**config.mk**
```make
export PLATFORM = ihp-sg13g2
export DESIGN_NAME = count_extender
export DESIGN_NICKNAME = d
export VERILOG_FILES = /design/src/rtl/count_extender.sv
export SDC_FILE = /design/constraint.sdc
export NUM_CORES = 1
export LEC_CHECK = 0
export BUFFER_PORTS_ARGS = -buffer_cell sg13g2_buf_2
export CAP_MARGIN = 20
export CORE_ASPECT_RATIO = 0.9
export CORE_MARGIN = 25
export CORE_UTILIZATION = 35
export DETAILED_ROUTE_END_ITERATION = 12
export GPL_ROUTABILITY_DRIVEN = 0
export GPL_TIMING_DRIVEN = 0
export SYNTH_ARGS = -nofsm -noshare
export SYNTH_HDL_FRONTEND = slang
export SYNTH_SLANG_ARGS = --single-unit
```
**constraint.sdc**
```tcl
create_clock -name clk -period 1.7 [get_ports clk]
set_clock_uncertainty 0.2 [all_clocks]
set_input_delay 0.17 -clock clk [delete_from_list [all_inputs] [get_ports clk]]
set_output_delay 0.17 -clock clk [all_outputs]
set_load 0.005 [all_outputs]
```
**src/rtl/count_extender.sv**
```systemverilog
// Extends an asynchronous 4-bit ripple count into a clean {hi,lo} value: the low nibble
// is synchronized and glitch-filtered, and the upper counter advances on each F->0 wrap.
module count_extender #(
   parameter int unsigned HI_WIDTH    = 8,
   parameter int unsigned SYNC_STAGES = 2
) (
   input  logic                  clk,
   input  logic                  rst,
   input  logic                  en,
   input  logic                  clr,
   input  logic [3:0]            lo_count,
   input  logic                  rco,
   output logic [HI_WIDTH+3:0]   value,
   output logic                  value_valid,
   output logic                  wrap_pulse,
   output logic                  overflow
);

   typedef enum logic [1:0] {
      IDLE = 2'd0,
      ARM  = 2'd1,
      RUN  = 2'd2
   } state_t;

   state_t                          r_state;
   state_t                          w_state_nxt;
   logic [SYNC_STAGES-1:0][3:0]     r_lo_sync;
   logic [SYNC_STAGES-1:0]          r_rco_sync;
   logic [3:0]                      r_s_prev;
   logic [3:0]                      r_lo_q;
   logic [HI_WIDTH-1:0]             r_hi_q;
   logic                            r_rco_seen;
   logic                            r_wrap_pulse;
   logic                            r_overflow;

   logic [3:0]                      w_s_cur;
   logic                            w_rco_s;
   logic                            w_stable;
   logic                            w_seed;
   logic                            w_upd;
   logic                            w_wrap;
   logic                            w_lo_load;

   assign w_s_cur   = r_lo_sync[SYNC_STAGES-1];
   assign w_rco_s   = r_rco_sync[SYNC_STAGES-1];
   assign w_stable  = (w_s_cur == r_s_prev);
   assign w_lo_load = w_seed | w_upd;

   // First flop samples the raw inputs directly; nothing combinational ahead of it.
   always_ff @(posedge clk) begin
      if (rst) begin
         r_lo_sync  <= '0;
         r_rco_sync <= '0;
         r_s_prev   <= '0;
      end else begin
         r_lo_sync  <= {r_lo_sync[SYNC_STAGES-2:0], lo_count};
         r_rco_sync <= {r_rco_sync[SYNC_STAGES-2:0], rco};
         r_s_prev   <= w_s_cur;
      end
   end

   always_comb begin
      w_state_nxt = r_state;
      w_seed      = 1'b0;
      w_upd       = 1'b0;
      w_wrap      = 1'b0;
      case (r_state)
         IDLE: begin
            if (en) w_state_nxt = ARM;
         end
         ARM: begin
            if (!en) begin
               w_state_nxt = IDLE;
            end else if (w_stable) begin
               w_seed      = 1'b1;
               w_state_nxt = RUN;
            end
         end
         RUN: begin
            // An update sampled on the edge en falls still completes before IDLE.
            if (w_stable && (w_s_cur != r_lo_q)) begin
               w_upd  = 1'b1;
               w_wrap = (w_s_cur < r_lo_q) && (r_rco_seen || w_rco_s);
            end
            if (!en) w_state_nxt = IDLE;
         end
         default: w_state_nxt = IDLE;
      endcase
      if (clr) begin
         w_state_nxt = en ? ARM : IDLE;
         w_seed      = 1'b0;
         w_upd       = 1'b0;
         w_wrap      = 1'b0;
      end
   end

   always_ff @(posedge clk) begin
      if (rst) begin
         r_state      <= IDLE;
         r_lo_q       <= '0;
         r_hi_q       <= '0;
         r_rco_seen   <= 1'b0;
         r_wrap_pulse <= 1'b0;
         r_overflow   <= 1'b0;
      end else begin
         r_state      <= w_state_nxt;
         r_wrap_pulse <= w_wrap;
         if (w_lo_load) r_lo_q <= w_s_cur;
         if (clr) begin
            r_hi_q     <= '0;
            r_overflow <= 1'b0;
            r_rco_seen <= 1'b0;
         end else begin
            if (w_wrap) r_hi_q <= r_hi_q + 1'b1;
            if (w_wrap && (&r_hi_q)) r_overflow <= 1'b1;
            if (w_rco_s)        r_rco_seen <= 1'b1;
            else if (w_lo_load) r_rco_seen <= 1'b0;
         end
      end
   end

   assign value       = {r_hi_q, r_lo_q};
   assign value_valid = (r_state == RUN);
   assign wrap_pulse  = r_wrap_pulse;
   assign overflow    = r_overflow;

endmodule
```
**ihp-sg13g2_excerpts/config.mk**
```make
# Excerpt of ihp-sg13g2/config.mk
# A value set with ?= is a default, which the design's own settings replace.
export DONT_USE_CELLS += \
sg13g2_lgcp_1 \
sg13g2_sighold \
sg13g2_slgcp_1 \
sg13g2_dfrbp_2
export MIN_ROUTING_LAYER    ?= Metal2
export MAX_ROUTING_LAYER    ?= Metal5
```
**ihp-sg13g2_excerpts/tech.lef**
```lef
# Excerpt of ihp-sg13g2/lef/sg13g2_tech.lef
LAYER Metal2
  TYPE ROUTING ;
  DIRECTION VERTICAL ;
  PITCH 0.48 ;
  WIDTH 0.20 ;
END Metal2
LAYER Metal3
  TYPE ROUTING ;
  DIRECTION HORIZONTAL ;
  PITCH 0.42 ;
  WIDTH 0.20 ;
END Metal3
LAYER Metal4
  TYPE ROUTING ;
  DIRECTION VERTICAL ;
  PITCH 0.48 ;
  WIDTH 0.20 ;
END Metal4
LAYER Metal5
  TYPE ROUTING ;
  DIRECTION HORIZONTAL ;
  PITCH 0.42 ;
  WIDTH 0.20 ;
END Metal5
# Excerpt of ihp-sg13g2/lef/sg13g2_stdcell.lef
SITE CoreSite
  CLASS CORE ;
  SIZE 0.48 BY 3.78 ;
END CoreSite
```
**ihp-sg13g2_excerpts/setRC.tcl**
```tcl
# Excerpt of ihp-sg13g2/setRC.tcl
# kohm/um and pF/um, for estimates until the routed wires are extracted.
set_layer_rc -layer Metal2 -resistance 2.53519E-03 -capacitance 1.69121E-04
set_layer_rc -layer Metal3 -resistance 1.54329E-03 -capacitance 1.82832E-04
set_layer_rc -layer Metal4 -resistance 6.31424E-04 -capacitance 1.66454E-04
set_layer_rc -layer Metal5 -resistance 6.84051E-04 -capacitance 8.57431E-05
set_wire_rc -signal -resistance 2.07259E-03 -capacitance 1.73072E-04
set_wire_rc -clock -resistance 2.48603E-03 -capacitance 1.44812E-04
```
**ihp-sg13g2_excerpts/cells.lib**
```liberty
/* An excerpt, not the whole library; the values are those that the flow read. It holds, for a
   selection of cell families, the type with the most total area after synthesis (run 1). It also
   covers part of the worst setup path after layout (run 1). Delay tables are given for some arcs of
   that path, cut to the rows and columns near its slews and loads. Of an arc's conditions, only
   those that set its delay on the path are kept. Further tables are examples, with their first few
   index points only. Other cells, attributes and tables are omitted. */
/* ihp-sg13g2/lib/sg13g2_stdcell_typ_1p20V_25C.lib */
library (sg13g2_stdcell_typ_1p20V_25C) {
  delay_model : table_lookup;
  capacitive_load_unit (1,pf);
  leakage_power_unit : "1pW";
  time_unit : "1ns";
  voltage_unit : "1V";
  nom_temperature : 25;
  nom_voltage : 1.2;
  operating_conditions (sg13g2_stdcell_typ_1p20V_25C) {
    process : 1;
    temperature : 25;
    voltage : 1.2;
  }
  power_lut_template (POWER_7x7ds1) {
    variable_1 : input_transition_time;
    variable_2 : total_output_net_capacitance;
  }
  lu_table_template (TIMING_DELAY_7x7ds1) {
    variable_1 : input_net_transition;
    variable_2 : total_output_net_capacitance;
  }
  power_lut_template (passive_POWER_7x1ds1) {
    variable_1 : input_transition_time;
  }
  cell (sg13g2_a21o_1) {
    area : 12.7008;
    pin (X) {
      direction : "output";
      function : "((A1*A2)+B1)";
      timing () {
        related_pin : "A1";
        timing_sense : positive_unate;
        timing_type : combinational;
        when : "!B1";
        cell_rise (TIMING_DELAY_7x7ds1) {
          index_1 ("0.0186, 0.0966");
          index_2 ("0.001, 0.0234");
          values ( \
            "0.0807687, 0.15146", \
            "0.116643, 0.187459" \
          );
        }
      }
    }
    pin (A1) {
      direction : "input";
      capacitance : 0.00271758;
      rise_capacitance : 0.00270998;
      fall_capacitance : 0.00272519;
    }
    pin (A2) {
      direction : "input";
      capacitance : 0.00280734;
      rise_capacitance : 0.00285139;
      fall_capacitance : 0.00276328;
    }
    pin (B1) {
      direction : "input";
      capacitance : 0.00263163;
      rise_capacitance : 0.00269596;
      fall_capacitance : 0.00256731;
    }
  }
  cell (sg13g2_and2_1) {
    area : 9.072;
    cell_leakage_power : 137.61;
    pin (X) {
      direction : "output";
      function : "(A*B)";
    }
    pin (A) {
      direction : "input";
      capacitance : 0.00254256;
      rise_capacitance : 0.00254437;
      fall_capacitance : 0.00254074;
    }
    pin (B) {
      direction : "input";
      capacitance : 0.00253612;
      rise_capacitance : 0.0025895;
      fall_capacitance : 0.00248274;
    }
  }
  cell (sg13g2_buf_2) {
    area : 9.072;
    pin (X) {
      direction : "output";
      function : "A";
      timing () {
        related_pin : "A";
        timing_sense : positive_unate;
        timing_type : combinational;
        cell_rise (TIMING_DELAY_7x7ds1) {
          index_1 ("0.0186, 0.0966");
          index_2 ("0.001, 0.0468");
          values ( \
            "0.0560683, 0.126202", \
            "0.0935084, 0.164723" \
          );
        }
      }
    }
    pin (A) {
      direction : "input";
      capacitance : 0.00261926;
      rise_capacitance : 0.002663;
      fall_capacitance : 0.00257552;
    }
  }
  cell (sg13g2_dfrbpq_1) {
    area : 48.9888;
    cell_leakage_power : 510.516;
    pin (Q) {
      direction : "output";
      function : "IQ";
      timing () {
        related_pin : "CLK";
        timing_sense : non_unate;
        timing_type : rising_edge;
        cell_rise (TIMING_DELAY_7x7ds1) {
          index_1 ("0.0186, 0.0966");
          index_2 ("0.0234, 0.039");
          values ( \
            "0.221556, 0.264872", \
            "0.259702, 0.303134" \
          );
        }
      }
    }
    pin (CLK) {
      direction : "input";
      capacitance : 0.00276968;
      rise_capacitance : 0.00296935;
      fall_capacitance : 0.00253673;
      internal_power () {
        rise_power (passive_POWER_7x1ds1) {
          index_1 ("0.0186, 0.0966, 0.174");
          values ( \
            "0.0110468, 0.0106605, 0.0106869" \
          );
        }
      }
    }
    pin (D) {
      direction : "input";
      capacitance : 0.00141962;
      rise_capacitance : 0.00140953;
      fall_capacitance : 0.00142972;
    }
    pin (RESET_B) {
      direction : "input";
      capacitance : 0.00508666;
      rise_capacitance : 0.00509659;
      fall_capacitance : 0.00507838;
    }
    ff (IQ,IQN) {
      clear : "RESET_B'";
      clocked_on : "CLK";
      next_state : "D";
    }
  }
  cell (sg13g2_mux2_1) {
    area : 18.144;
    cell_leakage_power : 246.339;
    pin (X) {
      direction : "output";
      function : "(!S*A0)+(S*A1)";
      timing () {
        related_pin : "S";
        timing_sense : negative_unate;
        timing_type : combinational;
        when : "(A0 * !A1)";
        cell_fall (TIMING_DELAY_7x7ds1) {
          index_1 ("0.0186, 0.0966");
          index_2 ("0.001, 0.0234");
          values ( \
            "0.138607, 0.204684", \
            "0.171992, 0.237997" \
          );
        }
      }
    }
    pin (A0) {
      direction : "input";
      capacitance : 0.00278055;
      rise_capacitance : 0.00282301;
      fall_capacitance : 0.00273808;
    }
    pin (A1) {
      direction : "input";
      capacitance : 0.00288461;
      rise_capacitance : 0.0029269;
      fall_capacitance : 0.00284232;
    }
    pin (S) {
      direction : "input";
      capacitance : 0.00505031;
      rise_capacitance : 0.00509659;
      fall_capacitance : 0.00500403;
    }
  }
  cell (sg13g2_nor2b_1) {
    area : 9.072;
    cell_leakage_power : 130.258;
    pin (Y) {
      direction : "output";
      function : "!(A+!B_N)";
      internal_power () {
        related_pin : "B_N";
        rise_power (POWER_7x7ds1) {
          index_1 ("0.0186, 0.0966");
          index_2 ("0.001, 0.0234, 0.039");
          values ( \
            "0.00436584, 0.0045332, 0.00452125", \
            "0.00426615, 0.00448037, 0.00457411" \
          );
        }
      }
    }
    pin (A) {
      direction : "input";
      capacitance : 0.00292348;
      rise_capacitance : 0.00299738;
      fall_capacitance : 0.00284958;
    }
    pin (B_N) {
      direction : "input";
      capacitance : 0.00226593;
      rise_capacitance : 0.00229613;
      fall_capacitance : 0.00223574;
    }
  }
  cell (sg13g2_nor4_2) {
    area : 21.7728;
    pin (Y) {
      direction : "output";
      function : "!(A+B+C+D)";
      timing () {
        related_pin : "B";
        timing_sense : negative_unate;
        timing_type : combinational;
        cell_rise (TIMING_DELAY_7x7ds1) {
          index_1 ("0.0186, 0.0966");
          index_2 ("0.001, 0.0468");
          values ( \
            "0.106402, 0.381209", \
            "0.131772, 0.407908" \
          );
        }
      }
    }
    pin (A) {
      direction : "input";
      capacitance : 0.00575888;
      rise_capacitance : 0.00569235;
      fall_capacitance : 0.0058254;
    }
    pin (B) {
      direction : "input";
      capacitance : 0.00571716;
      rise_capacitance : 0.00569981;
      fall_capacitance : 0.0057345;
    }
    pin (C) {
      direction : "input";
      capacitance : 0.00567206;
      rise_capacitance : 0.00570015;
      fall_capacitance : 0.00564397;
    }
    pin (D) {
      direction : "input";
      capacitance : 0.00553397;
      rise_capacitance : 0.00571868;
      fall_capacitance : 0.00534926;
    }
  }
  cell (sg13g2_or2_1) {
    area : 9.072;
    pin (X) {
      direction : "output";
      function : "(A+B)";
      timing () {
        related_pin : "A";
        timing_sense : positive_unate;
        timing_type : combinational;
        cell_rise (TIMING_DELAY_7x7ds1) {
          index_1 ("0.0966, 0.174");
          index_2 ("0.001, 0.0234");
          values ( \
            "0.0935304, 0.160028", \
            "0.117497, 0.184864" \
          );
        }
      }
    }
    pin (A) {
      direction : "input";
      capacitance : 0.00246875;
      rise_capacitance : 0.0024593;
      fall_capacitance : 0.00247819;
    }
    pin (B) {
      direction : "input";
      capacitance : 0.00229712;
      rise_capacitance : 0.00234896;
      fall_capacitance : 0.00224527;
    }
  }
}
```
* After elaboration in Yosys (flattened, before gate mapping)
Cells that the tools add are included.
** Operators by class
- $add $sub $neg :: 1
- Order comparisons :: 1
- Equal/unequal tests :: 7
- Muxes and demuxes :: 19
- Bitwise logic cells :: 1
- Reduce and logical (&&, ||, !) cells :: 9
** Operators with widths (number)
- 1-bit two-way mux :: 13
- 2-bit two-way mux :: 5
- 8-bit by 1-bit adder with 8-bit output (second input constant) :: 1
- 8-bit AND reduction :: 1
- 3-bit != test (second input constant) :: 2
- 2-bit case mux with 3 select lines :: 1
- 4-bit equality test :: 1
- 4-bit < comparator :: 1
- 4-bit != test :: 1
- 4-bit != test (second input constant) :: 1
- 1-bit logical AND :: 3
- 3-bit AND reduction :: 1
- 2-bit by 1-bit equality test with 1-bit output (second input constant) :: 1
- 2-bit equality test (second input constant) :: 1
- 2-bit zero test :: 1
- 2-bit nonzero test :: 1
- 2-bit OR reduction :: 1
- 1-bit logical OR :: 1
- 1-bit bitwise OR :: 1
** Storage, ports and cells
- Flip-flop bits (word level) :: 31
- Input port bits :: 9
- Output and inout port bits :: 15
- Word-level logic and storage cells :: 48

* Longest topological paths before layout
Gate-level depths: netlist (run 1).
- Depth in word-level cells :: 8
- Mapped depth :: 7

* Worst setup path before layout (run 1)
No wires, ideal clock.
- Path kind :: flip-flop to flip-flop
- From :: register r_lo_sync, in the netlist w_s_cur[3]
- To :: register r_lo_q[0]
- Library setup time :: 0.122 ns
- Arrival time :: 1.060 ns
- Required time :: 1.378 ns
- Slack :: 0.318 ns
- Stages on the path, launching flop included :: 8
- Path buffers :: 2
- Path through :: dfrbpq_1 xor2_1 nor4_2 or2_1 buf_2 a21o_1 buf_2 mux2_1
** On the way
- Longest elaborated chain between the ends :: 6
** RTL lines
- from (decl) :: line 27 : logic [SYNC_STAGES-1:0][3:0] r_lo_sync;
- from (signal assigned) :: line 56 : r_lo_sync <= {r_lo_sync[SYNC_STAGES-2:0], lo_count};
- 4-bit equality test or 4-bit != test (tied branches) :: line 46, 81
- 1-bit two-way mux or 1-bit logical AND (tied branches) :: line 74, 81
- 1-bit two-way mux, on equally long branches :: line 72, 81
- 1-bit two-way mux :: line 67 : case (r_state)
- 1-bit two-way mux :: line 89 : if (clr) begin
- 1-bit bitwise OR * :: line 47 : assign w_lo_load = w_seed | w_upd;
- to (signal assigned) :: line 108 : if (w_lo_load) r_lo_q <= w_s_cur;
- to (decl) :: line 30 : logic [3:0] r_lo_q;
Every way passes the cells marked *; elsewhere a longest branch is shown, timed or not.
A chain may end at the register's enable or synchronous reset.

* Worst setup path after layout (run 1)
- From :: register r_lo_sync, in the netlist w_s_cur[3]
- To :: register r_lo_q[2]
Same word-level chain as after synthesis.

* Cells and area after synthesis (run 1), for the excerpt's cell types
** Cells by type
- dfrbpq_1 :: number 31, total area 1518.7 µm²
- nor2b_1 :: number 23, total area 208.7 µm²
- mux2_1 :: number 11, total area 199.6 µm²
- and2_1 :: number 10, total area 90.7 µm²
- a21o_1 :: number 4, total area 50.8 µm²
- nor4_2 :: number 2, total area 43.5 µm²
- or2_1 :: number 3, total area 27.2 µm²
- buf_2 :: number 2, total area 18.1 µm²
- other types (17) :: number 62, total area 595.1 µm²
- total :: number 148, total area 2752.4 µm²

* Cell delays on the worst setup path of the routed design (run 1)
Loads are pin plus wire capacitance. Wire resistance can move a delay away from a plain table lookup.
** Start of the path
- Path kind :: flip-flop to flip-flop
- Clock arrival at the launching flip-flop :: 0.2164 ns
** Arcs
- dfrbpq_1 :: pins CLK -> Q, transitions rise -> rise, wire delay to the input 0.0000 ns, input slew 0.0354 ns, output load 0.0340 pF, cell delay 0.2588 ns, output arrival 0.4752 ns
- xor2_1 :: pins B -> X, transitions rise -> fall, wire delay to the input 0.0006 ns, input slew 0.1433 ns, output load 0.0102 pF, cell delay 0.1285 ns, output arrival 0.6043 ns
- nor4_2 :: pins B -> Y, transitions fall -> rise, wire delay to the input 0.0001 ns, input slew 0.0944 ns, output load 0.0111 pF, cell delay 0.1920 ns, output arrival 0.7964 ns
- or2_1 :: pins A -> X, transitions rise -> rise, wire delay to the input 0.0001 ns, input slew 0.1530 ns, output load 0.0032 pF, cell delay 0.1176 ns, output arrival 0.9140 ns
- buf_2 :: pins A -> X, transitions rise -> rise, wire delay to the input 0.0000 ns, input slew 0.0282 ns, output load 0.0356 pF, cell delay 0.1134 ns, output arrival 1.0274 ns
- a21o_1 :: pins A1 -> X, transitions rise -> rise, wire delay to the input 0.0002 ns, input slew 0.0814 ns, output load 0.0030 pF, cell delay 0.1161 ns, output arrival 1.1437 ns
- buf_2 :: pins A -> X, transitions rise -> rise, wire delay to the input 0.0000 ns, input slew 0.0293 ns, output load 0.0407 pF, cell delay 0.1217 ns, output arrival 1.2655 ns
- mux2_1 :: pins S -> X, transitions rise -> fall, wire delay to the input 0.0007 ns, input slew 0.0917 ns, output load 0.0023 pF, cell delay 0.1737 ns, output arrival 1.4398 ns
** End of the path
- Arrival time :: 1.4398 ns
- Required time :: 1.6026 ns
- Slack :: 0.1627 ns

==> impl_metrics.env, run 1 <==
export IMPL_holdCritPathClass="register to register"
export IMPL_fin_crit_ps=1540
export IMPL_dieArea_sq_um=19200
export IMPL_grt_pass1_wl_um=7130
export IMPL_timing_fmax_mhz=650
export IMPL_clockRootBuffer="buf_4"
export IMPL_clk_path_buf_depth=2
export IMPL_tns_ps=0
export IMPL_hold_violations=0
export IMPL_clkLatencyLatePin_ps=220
export IMPL_p_sw_frac=0.151
export IMPL_wire_per_inst_um=19.8
export IMPL_htree_levels=3
export IMPL_drt_metal2_wl_um=2510
export IMPL_antenna_cells=0
export IMPL_final_cell_mix="31 x dfrbpq_1, 31 x tiehi, 25 x buf_2"
export IMPL_setup_viol=0
export IMPL_drt_first_iter_violations=58
export IMPL_die_y_um=134
export IMPL_crit_slowest_cell="dfrbpq_1"
export IMPL_cts_sinks=31
export IMPL_required_ps=1600
export IMPL_grt_start_max_net_pins=9
export IMPL_whs_ps=52.5
export IMPL_hpwl_um=3310
export IMPL_utilization=0.477
export IMPL_path_delay_family="simple AND/OR/NAND/NOR gates"
export IMPL_path_clk_slew_ps=40
export IMPL_yosys_cell_types_count=25
export IMPL_worstMarginPinSlew_ps=222
export IMPL_cts_inserted_buffers=9
export IMPL_path_cells="xor2_1 -> nor4_2 -> or2_1 -> buf_2 -> a21o_1 -> buf_2 -> mux2_1"
export IMPL_cp_slowest_stage_delay_ps=260
export IMPL_crit_buf_inv=2
export IMPL_cts_resized=0
export IMPL_postSynthCellCount=148
export IMPL_synth_top_area_frac=0.552
export IMPL_syn_area_per_cell_sq_um=18.6
export IMPL_worstSetupPathType="register to register"
export IMPL_endpoint_kind="register"
export IMPL_ant_nets=0
export IMPL_dp_cells=205
export IMPL_critical_path_max_fanout=8
export IMPL_rsz0062_at_grt="false"
export IMPL_power_density_nw_per_um2=416
export IMPL_status="complete, no violations"
export IMPL_synth_top_cells_by_area="dfrbpq_1 55%, nor2b_1 7.6%, mux2_1 7.3%"
export IMPL_post_drt_via_cell_ratio=4.94
export IMPL_power_frac_seq=0.691
export IMPL_tap_cells=0
export IMPL_metal3RoutedLength_um=1920
export IMPL_finalWirelength_um=4460
export IMPL_drt_first_pass_iters=4
export IMPL_p_total_mw=1.46
export IMPL_synth_seq_cells=31
export IMPL_drv_cap=0
export IMPL_start_util=0.374
export IMPL_wl_metal4_um=29
export IMPL_fin_nets=235
export IMPL_yosys_warnings=1
export IMPL_leakage_nw=254
export IMPL_relSlewSlack=0.911
export IMPL_maxSlewViolCount=0
export IMPL_ys_flop_type="dfrbpq_1"
export IMPL_fin_crit_sh=0.904
export IMPL_p_switching_mw=0.220
export IMPL_fp_coreArea_sq_um=7350
export IMPL_drive_gt1_frac=0.164
export IMPL_final_cells=225
export IMPL_ys_seq_area_frac=0.552
export IMPL_pwr_share_clk=0.253
export IMPL_internal_power_mw=1.24
export IMPL_syn_to_final_growth_pct=27.4
export IMPL_overflow=0
export IMPL_ir_worst_vdd_mv=3.06
export IMPL_arrival_ps=1440
export IMPL_cts_tree="built"
export IMPL_portBuffers=23
export IMPL_antenna_found_initial=0
export IMPL_drv_fanout=0
export IMPL_p_comb_frac=0.056
export IMPL_vias=1111
export IMPL_die_w_um=143
export IMPL_crit_path_start_kind="register"
export IMPL_synth_area_leader_cell="dfrbpq_1"
export IMPL_grt_usage=0.0351
export IMPL_placementRows=21
export IMPL_worst_path_most_repeated_cell="buf_2"
export IMPL_syn_area_sq_um=2750
export IMPL_drc=0
export IMPL_grt_pass1_vias=1188
export IMPL_io_pins=24
cell usage after synthesis (all sizes together), types with 5 or more instances:
master and number:
a21oi 5, nor4 9, mux2 11, nor2b 23, buf 6, nand3 5
and2 10, dfrbpq 31, nor2 13
power groups by stage:
stage,clock (mW),combinational (mW),sequential (mW)
final,0.369,0.0815,1.01
after global routing,0.413,0.0915,1.01
after CTS,0.383,0.0797,1.01
after detailed placement,0,0.0681,1.02
after global placement,0,0.0652,1.02
after floorplan,0,0.0488,1.02
area by class of cell:
class	count	area [sq um]
inverters	3	16.3
multi-input cells	107	1160
clock buffers	9	131
clock inverters	1	5.44
flip-flops and latches	31	1520
fillers	448	3850
tie cells	31	225
plain buffers	6	47.2
repair buffers	37	399
worst paths after layout:
kind                                    start            end  slack [ps]  depth (start not counted)
worst min-delay path            r_rco_sync[0]  r_rco_sync[1]          50                          1
worst max-delay path               w_s_cur[3]      r_lo_q[2]         160                          7
worst max register to register     w_s_cur[3]      r_lo_q[2]         160                          7
worst min register to register  r_rco_sync[0]  r_rco_sync[1]          50                          1
logic make-up after synthesis:
family                 share of synthesized area
other                                    0.00264
multiplexers                              0.0725
flip-flops                                 0.552
buffers and inverters                     0.0231
XOR/XNOR                                  0.0422
AO/OA/AOI/OAI                             0.0455
AND/OR/NAND/NOR                            0.262
registers in the layout (all words and copies together), names as in the netlist:
signal,flops
w_s_cur,4
r_state,2
r_lo_sync,4
r_s_prev,4
wrap_pulse,1
r_lo_q,4
r_rco_seen,1
r_rco_sync,2
overflow,1
r_hi_q,8
per-layer routing:
metal | global-route usage | up-vias | part of all wire
Metal5 | 0 | - | 0
Metal4 | 0 | 0 | 0.0065
Metal3 | 0.0546 | 3 | 0.43
Metal2 | 0.0896 | 453 | 0.56
Metal1 | - | 655 | -
what timing repair did:
item / in CTS / in global routing
setup endpoints to repair: 0 / 5
hold buffers: 9 / 0
setup buffers: 0 / 1
hold endpoints to repair: 8 / 0
stage by stage:
step           instance area (sq um)  setup slack (ps)
6_report                        3510               163
5_1_grt                         3510              49.3
4_1_cts                         3490              84.8
3_5_place_dp                    3210               108
3_3_place_gp                    3180              94.3
2_1_floorplan                   2970               318
No activity file was read; power rests on OpenSTA's default activity.
==> run 2: changes to the inputs <==
Settings changed: ABC_AREA from default to 1.
==> impl_metrics.env, run 2 <==
export IMPL_syn_area_sq_um=2860
export IMPL_path_clk_slew_ps=40
export IMPL_grt_usage=0.0333
export IMPL_final_cell_mix="32 x nand2_1, 31 x dfrbpq_1, 31 x tiehi"
export IMPL_status="complete, no violations"
export IMPL_holdCritPathClass="input pin to register"
export IMPL_fillerInstances=491
export IMPL_drv_cap=0
export IMPL_cts_inserted_buffers=9
export IMPL_endpoint_kind="register"
export IMPL_synth_top_area_frac=0.530
export IMPL_fin_crit_sh=0.887
export IMPL_top_register="r_hi_q"
export IMPL_grt_start_max_net_pins=9
export IMPL_syn_area_per_cell_sq_um=15.6
export IMPL_wire_per_inst_um=16.9
export IMPL_critical_path_max_fanout=8
export IMPL_clockRootBuffer="buf_4"
export IMPL_leakage_nw=283
export IMPL_whs_ps=11.5
export IMPL_arrival_ps=1400
export IMPL_timing_fmax_mhz=663
export IMPL_power_density_nw_per_um2=415
export IMPL_path_cells="xnor2_1 -> nand2_2 -> nor3_2 -> nand2_2 -> nor2b_2 -> buf_8 -> buf_2 -> a21oi_2 -> nor2_1"
export IMPL_drt_first_pass_iters=4
export IMPL_crit_buf_inv=2
export IMPL_fin_nets=264
export IMPL_fp_coreArea_sq_um=7860
export IMPL_tns_ps=0
export IMPL_synth_area_leader_cell="dfrbpq_1"
export IMPL_drv_fanout=0
export IMPL_htree_levels=3
export IMPL_synth_xor_area_frac=0.0304
export IMPL_start_util=0.364
export IMPL_clk_path_buf_depth=2
export IMPL_antenna_cells=0
export IMPL_rsz0062_at_grt="false"
export IMPL_fin_crit_ps=1510
export IMPL_ir_worst_vdd_mv=3.73
export IMPL_worstSetupPathType="register to register"
export IMPL_largest_register_ffs=8
export IMPL_hold_violations=0
export IMPL_dieArea_sq_um=19700
export IMPL_vias=1170
export IMPL_cts_tree="built"
export IMPL_yosys_warnings=1
export IMPL_ant_nets=0
export IMPL_die_w_um=145
export IMPL_tap_cells=0
export IMPL_synth_top_cells_by_area="dfrbpq_1 53%, nand2_1 8.1%, nor2_1 7.4%"
export IMPL_drive_gt1_frac=0.252
export IMPL_synthSimpleGateAreaFrac=0.319
export IMPL_placementRows=22
export IMPL_ys_seq_area_frac=0.530
export IMPL_synth_top_cells_by_count="32 x nand2_1, 31 x dfrbpq_1, 29 x nor2_1"
export IMPL_crit_path_start_kind="register"
export IMPL_cts_sinks=31
export IMPL_cp_slowest_stage_delay_ps=230
export IMPL_worstMarginPinSlew_ps=198
export IMPL_grt_pass1_wl_um=7260
export IMPL_io_pins=24
export IMPL_postSynthCellCount=183
export IMPL_synth_comb_area_leader="simple AND/OR/NAND/NOR gates"
export IMPL_overflow=0
export IMPL_drc=0
export IMPL_synth_most_common_cell="nand2_1"
export IMPL_die_y_um=136
export IMPL_required_ps=1600
export IMPL_worst_path_most_repeated_cell="nand2_2"
export IMPL_setup_viol=0
export IMPL_crit_slowest_cell="dfrbpq_1"
export IMPL_finalWirelength_um=4300
export IMPL_drt_first_iter_violations=53
export IMPL_clkLatencyLatePin_ps=220
export IMPL_path_delay_family="simple AND/OR/NAND/NOR gates"
export IMPL_relSlewSlack=0.921
export IMPL_final_common_cell="nand2_1"
export IMPL_post_drt_via_cell_ratio=4.61
export IMPL_ys_flop_type="dfrbpq_1"
export IMPL_synth_seq_cells=31
export IMPL_post_cts_setup_buffer_count=0
export IMPL_synth_compound_area_frac=0.0627
export IMPL_yosys_cell_types_count=24
export IMPL_antenna_found_initial=0
export IMPL_maxSlewViolCount=0
export IMPL_portBuffers=22
export IMPL_grt_pass1_vias=1266
export IMPL_syn_to_final_growth_pct=23.6
export IMPL_muxShareOfSynthArea=0
export IMPL_hpwl_um=3420
run 2: power breakdown:
part	switching [mW]	internal, mW	total [mW]
sequential	0.00682	1.01	1.02
combinational	0.0492	0.0404	0.0896
clock	0.168	0.195	0.363
run 2: repair_timing:
action	in CTS	in global routing
setup endpoints to repair	0	6
endpoints found under the hold margin	7	0
hold buffers	6	0
gates resized for setup	0	1
run 2: metal layers:
layer | up-vias | routed length [um] | global-route usage
Metal5 | - | 0 | 0
Metal4 | 0 | 30 | 0
Metal3 | 8 | 1850 | 0.0532
Metal2 | 461 | 2430 | 0.0842
Metal1 | 701 | - | -
run 2: path summary, 6_finish.rpt:
| check | startpoint | end | slack (ps) | cells past startpoint |
|---|---|---|---|---|
| max | w_s_cur[3] | overflow | 190 | 9 |
| min | clr | r_rco_seen | 10 | 4 |
| max reg2reg | w_s_cur[3] | overflow | 190 | 9 |
| min reg2reg | r_lo_sync[2] | w_s_cur[2] | 60 | 1 |
run 2: through the flow:
| step | power, mW | worst slack [ps] | std cells | area, sq um | util |
|---|---|---|---|---|---|
| floorplan | 1.09 | 497 | 213 | 3080 | - |
| global placement | 1.10 | 346 | 235 | 3280 | 0.417 |
| detailed placement | 1.11 | 110 | 238 | 3300 | 0.420 |
| CTS | 1.48 | 90.4 | 254 | 3540 | 0.450 |
| global route | 1.53 | 70.6 | 254 | 3540 | 0.450 |
| finish | 1.47 | 192 | 254 | 3540 | 0.450 |
run 2: layout make-up:
cell class / instances / area, sq um / area share
Multi-Input combinational cell: 127 / 1180 / 0.334
Tie cell: 31 / 225 / 0.0636
Clock buffer: 9 / 131 / 0.0369
Inverter: 21 / 118 / 0.0333
Buffer: 3 / 38.1 / 0.0108
Timing Repair Buffer: 31 / 321 / 0.0908
Clock inverter: 1 / 5.44 / 0.00154
Sequential cell: 31 / 1520 / 0.429
run 2: cells by family (layout without fill, tap and decap cells):
kind of cell,Yosys count,after routing
AO/OA/AOI/OAI,15,15
buffers and inverters,24,65
AND/OR/NAND/NOR,106,106
other,1,31
XOR/XNOR,6,6
flip-flops,31,31
run 2: worst min-delay path: cells and delay by family:
family,cells,cell delay (ps)
buffers and inverters,1,70
AND/OR/NAND/NOR,3,150
==> run 3: changes to the inputs <==
Settings changed: PLACE_DENSITY_LB_ADDON from default to 0.2.
==> impl_metrics.env, run 3 (synthesis gave the netlist of run 2 again) <==
export IMPL_setup_viol=0
export IMPL_timing_fmax_mhz=661
export IMPL_multi_input_area_sq_um=1180
export IMPL_critical_path_max_fanout=8
export IMPL_die_w_um=145
export IMPL_ir_worst_vdd_mv=4.74
export IMPL_fin_crit_sh=0.890
export IMPL_clockRootBuffer="buf_4"
export IMPL_fin_crit_ps=1510
export IMPL_maxSlewViolCount=0
export IMPL_start_util=0.364
export IMPL_fp_coreArea_sq_um=7860
export IMPL_drt_first_pass_iters=4
export IMPL_crit_slowest_cell="dfrbpq_1"
export IMPL_whs_ps=21.5
export IMPL_fillerInstances=489
export IMPL_metal3_usage=0.0522
export IMPL_hpwl_um=3320
export IMPL_tns_ps=0
export IMPL_min_from="clr"
export IMPL_antenna_cells=0
export IMPL_holdCritPathClass="input pin to register"
export IMPL_status="complete, no violations"
export IMPL_final_common_cell="nand2_1"
export IMPL_power_density_nw_per_um2=415
export IMPL_top_usage_layer="Metal2"
export IMPL_portBuffers=22
export IMPL_wire_per_inst_um=16.7
export IMPL_io_pins=24
export IMPL_path_cells="xnor2_1 -> nand2_2 -> nor3_2 -> nand2_2 -> nor2b_2 -> buf_8 -> buf_2 -> nand2_2 -> nand2_1 -> nor2_2"
export IMPL_clk_path_buf_depth=2
export IMPL_setup_ws_ps=187
export IMPL_die_y_um=136
export IMPL_post_drt_via_cell_ratio=4.57
export IMPL_grt_start_max_net_pins=9
export IMPL_worstSetupPathType="register to register"
export IMPL_use_metal4=0
export IMPL_placementRows=22
export IMPL_endpoint_kind="register"
export IMPL_grt_pass1_wl_um=7170
export IMPL_grt_usage=0.0336
export IMPL_r2r_start="w_s_cur[3]"
export IMPL_cts_tree="built"
export IMPL_htree_levels=3
export IMPL_cts_sinks=31
export IMPL_drive_gt1_frac=0.252
export IMPL_relSlewSlack=0.909
export IMPL_antenna_found_initial=0
export IMPL_crit_path_start_kind="register"
export IMPL_fin_nets=264
export IMPL_vias=1161
export IMPL_finalWirelength_um=4250
export IMPL_startpoint="w_s_cur[3]"
export IMPL_final_cell_area_sq_um=3540
export IMPL_worst_path_most_repeated_cell="nand2_2"
export IMPL_dieArea_sq_um=19700
export IMPL_grt_pass1_vias=1240
export IMPL_hold_violations=0
export IMPL_drt_first_iter_violations=36
export IMPL_clkLatencyLatePin_ps=220
export IMPL_top_register="r_hi_q"
export IMPL_regToRegSetupSlack_ps=190
export IMPL_required_ps=1610
export IMPL_place_area_sq_um=3300
export IMPL_leakage_nw=283
export IMPL_final_cell_mix="32 x nand2_1, 31 x dfrbpq_1, 31 x tiehi"
export IMPL_syn_to_final_growth_pct=23.6
export IMPL_post_cts_setup_buffer_count=0
export IMPL_drv_fanout=0
export IMPL_final_seq_area_sq_um=1520
export IMPL_drv_cap=0
export IMPL_largest_register_ffs=8
export IMPL_cp_slowest_stage_delay_ps=240
export IMPL_path_clk_slew_ps=40
export IMPL_arrival_ps=1420
export IMPL_worstMarginPinSlew_ps=228
export IMPL_metal2_usage=0.0870
export IMPL_tap_cells=0
export IMPL_overflow=0
export IMPL_rsz0062_at_grt="false"
export IMPL_pre_cts_ws_ps=76.4
export IMPL_cts_inserted_buffers=9
export IMPL_drc=0
export IMPL_utilization=0.450
export IMPL_ant_nets=0
==> run 3: layout make-up <==
| cell class | count | area share |
|---|---|---|
| Inverter | 21 | 0.0333 |
| Buffer | 3 | 0.0108 |
| Timing Repair Buffer | 31 | 0.0908 |
| Sequential cell | 31 | 0.429 |
| Clock buffer | 9 | 0.0369 |
| Multi-Input combinational cell | 127 | 0.334 |
| Clock inverter | 1 | 0.00154 |
| Tie cell | 31 | 0.0636 |
==> run 3: worst paths after layout <==
path,to,depth (start not counted)
worst max-delay path,r_hi_q[1],10
worst min-delay path,r_hi_q[2],4
worst max register to register,r_hi_q[1],10
worst min register to register,r_rco_sync[1],1
==> run 3: what timing repair did <==
item	in CTS	in global routing
endpoints found under the hold margin	7	0
resized for setup	0	1
hold buffers	6	0
endpoints found under the setup margin	0	6
==> run 3: worst max-delay path, delay by kind of cell (launching register included) <==
| kind | cells | cell delay (ps) |
|---|---|---|
| XOR/XNOR | 1 | 130 |
| buffers and inverters | 2 | 250 |
| flip-flops | 1 | 240 |
| AND/OR/NAND/NOR | 7 | 580 |
==> run 3: where the power goes <==
part | switching (mW) | internal (mW)
logic | 0.0490 | 0.0404
clock network | 0.168 | 0.195
registers | 0.00693 | 1.01
==> run 3: routing by layer <==
metal   vias up  wire length, um
Metal5        -                0
Metal4        0               19
Metal3        8             1790
Metal2      452             2430
Metal1      701                -
==> run 3: metrics by stage <==
| step | instances | total power [mW] |
|---|---|---|
| detailed placement | 238 | 1.11 |
| global placement | 235 | 1.11 |
| global route | 254 | 1.53 |
| CTS | 254 | 1.48 |
| floorplan | 213 | 1.09 |
| finish | 254 | 1.47 |
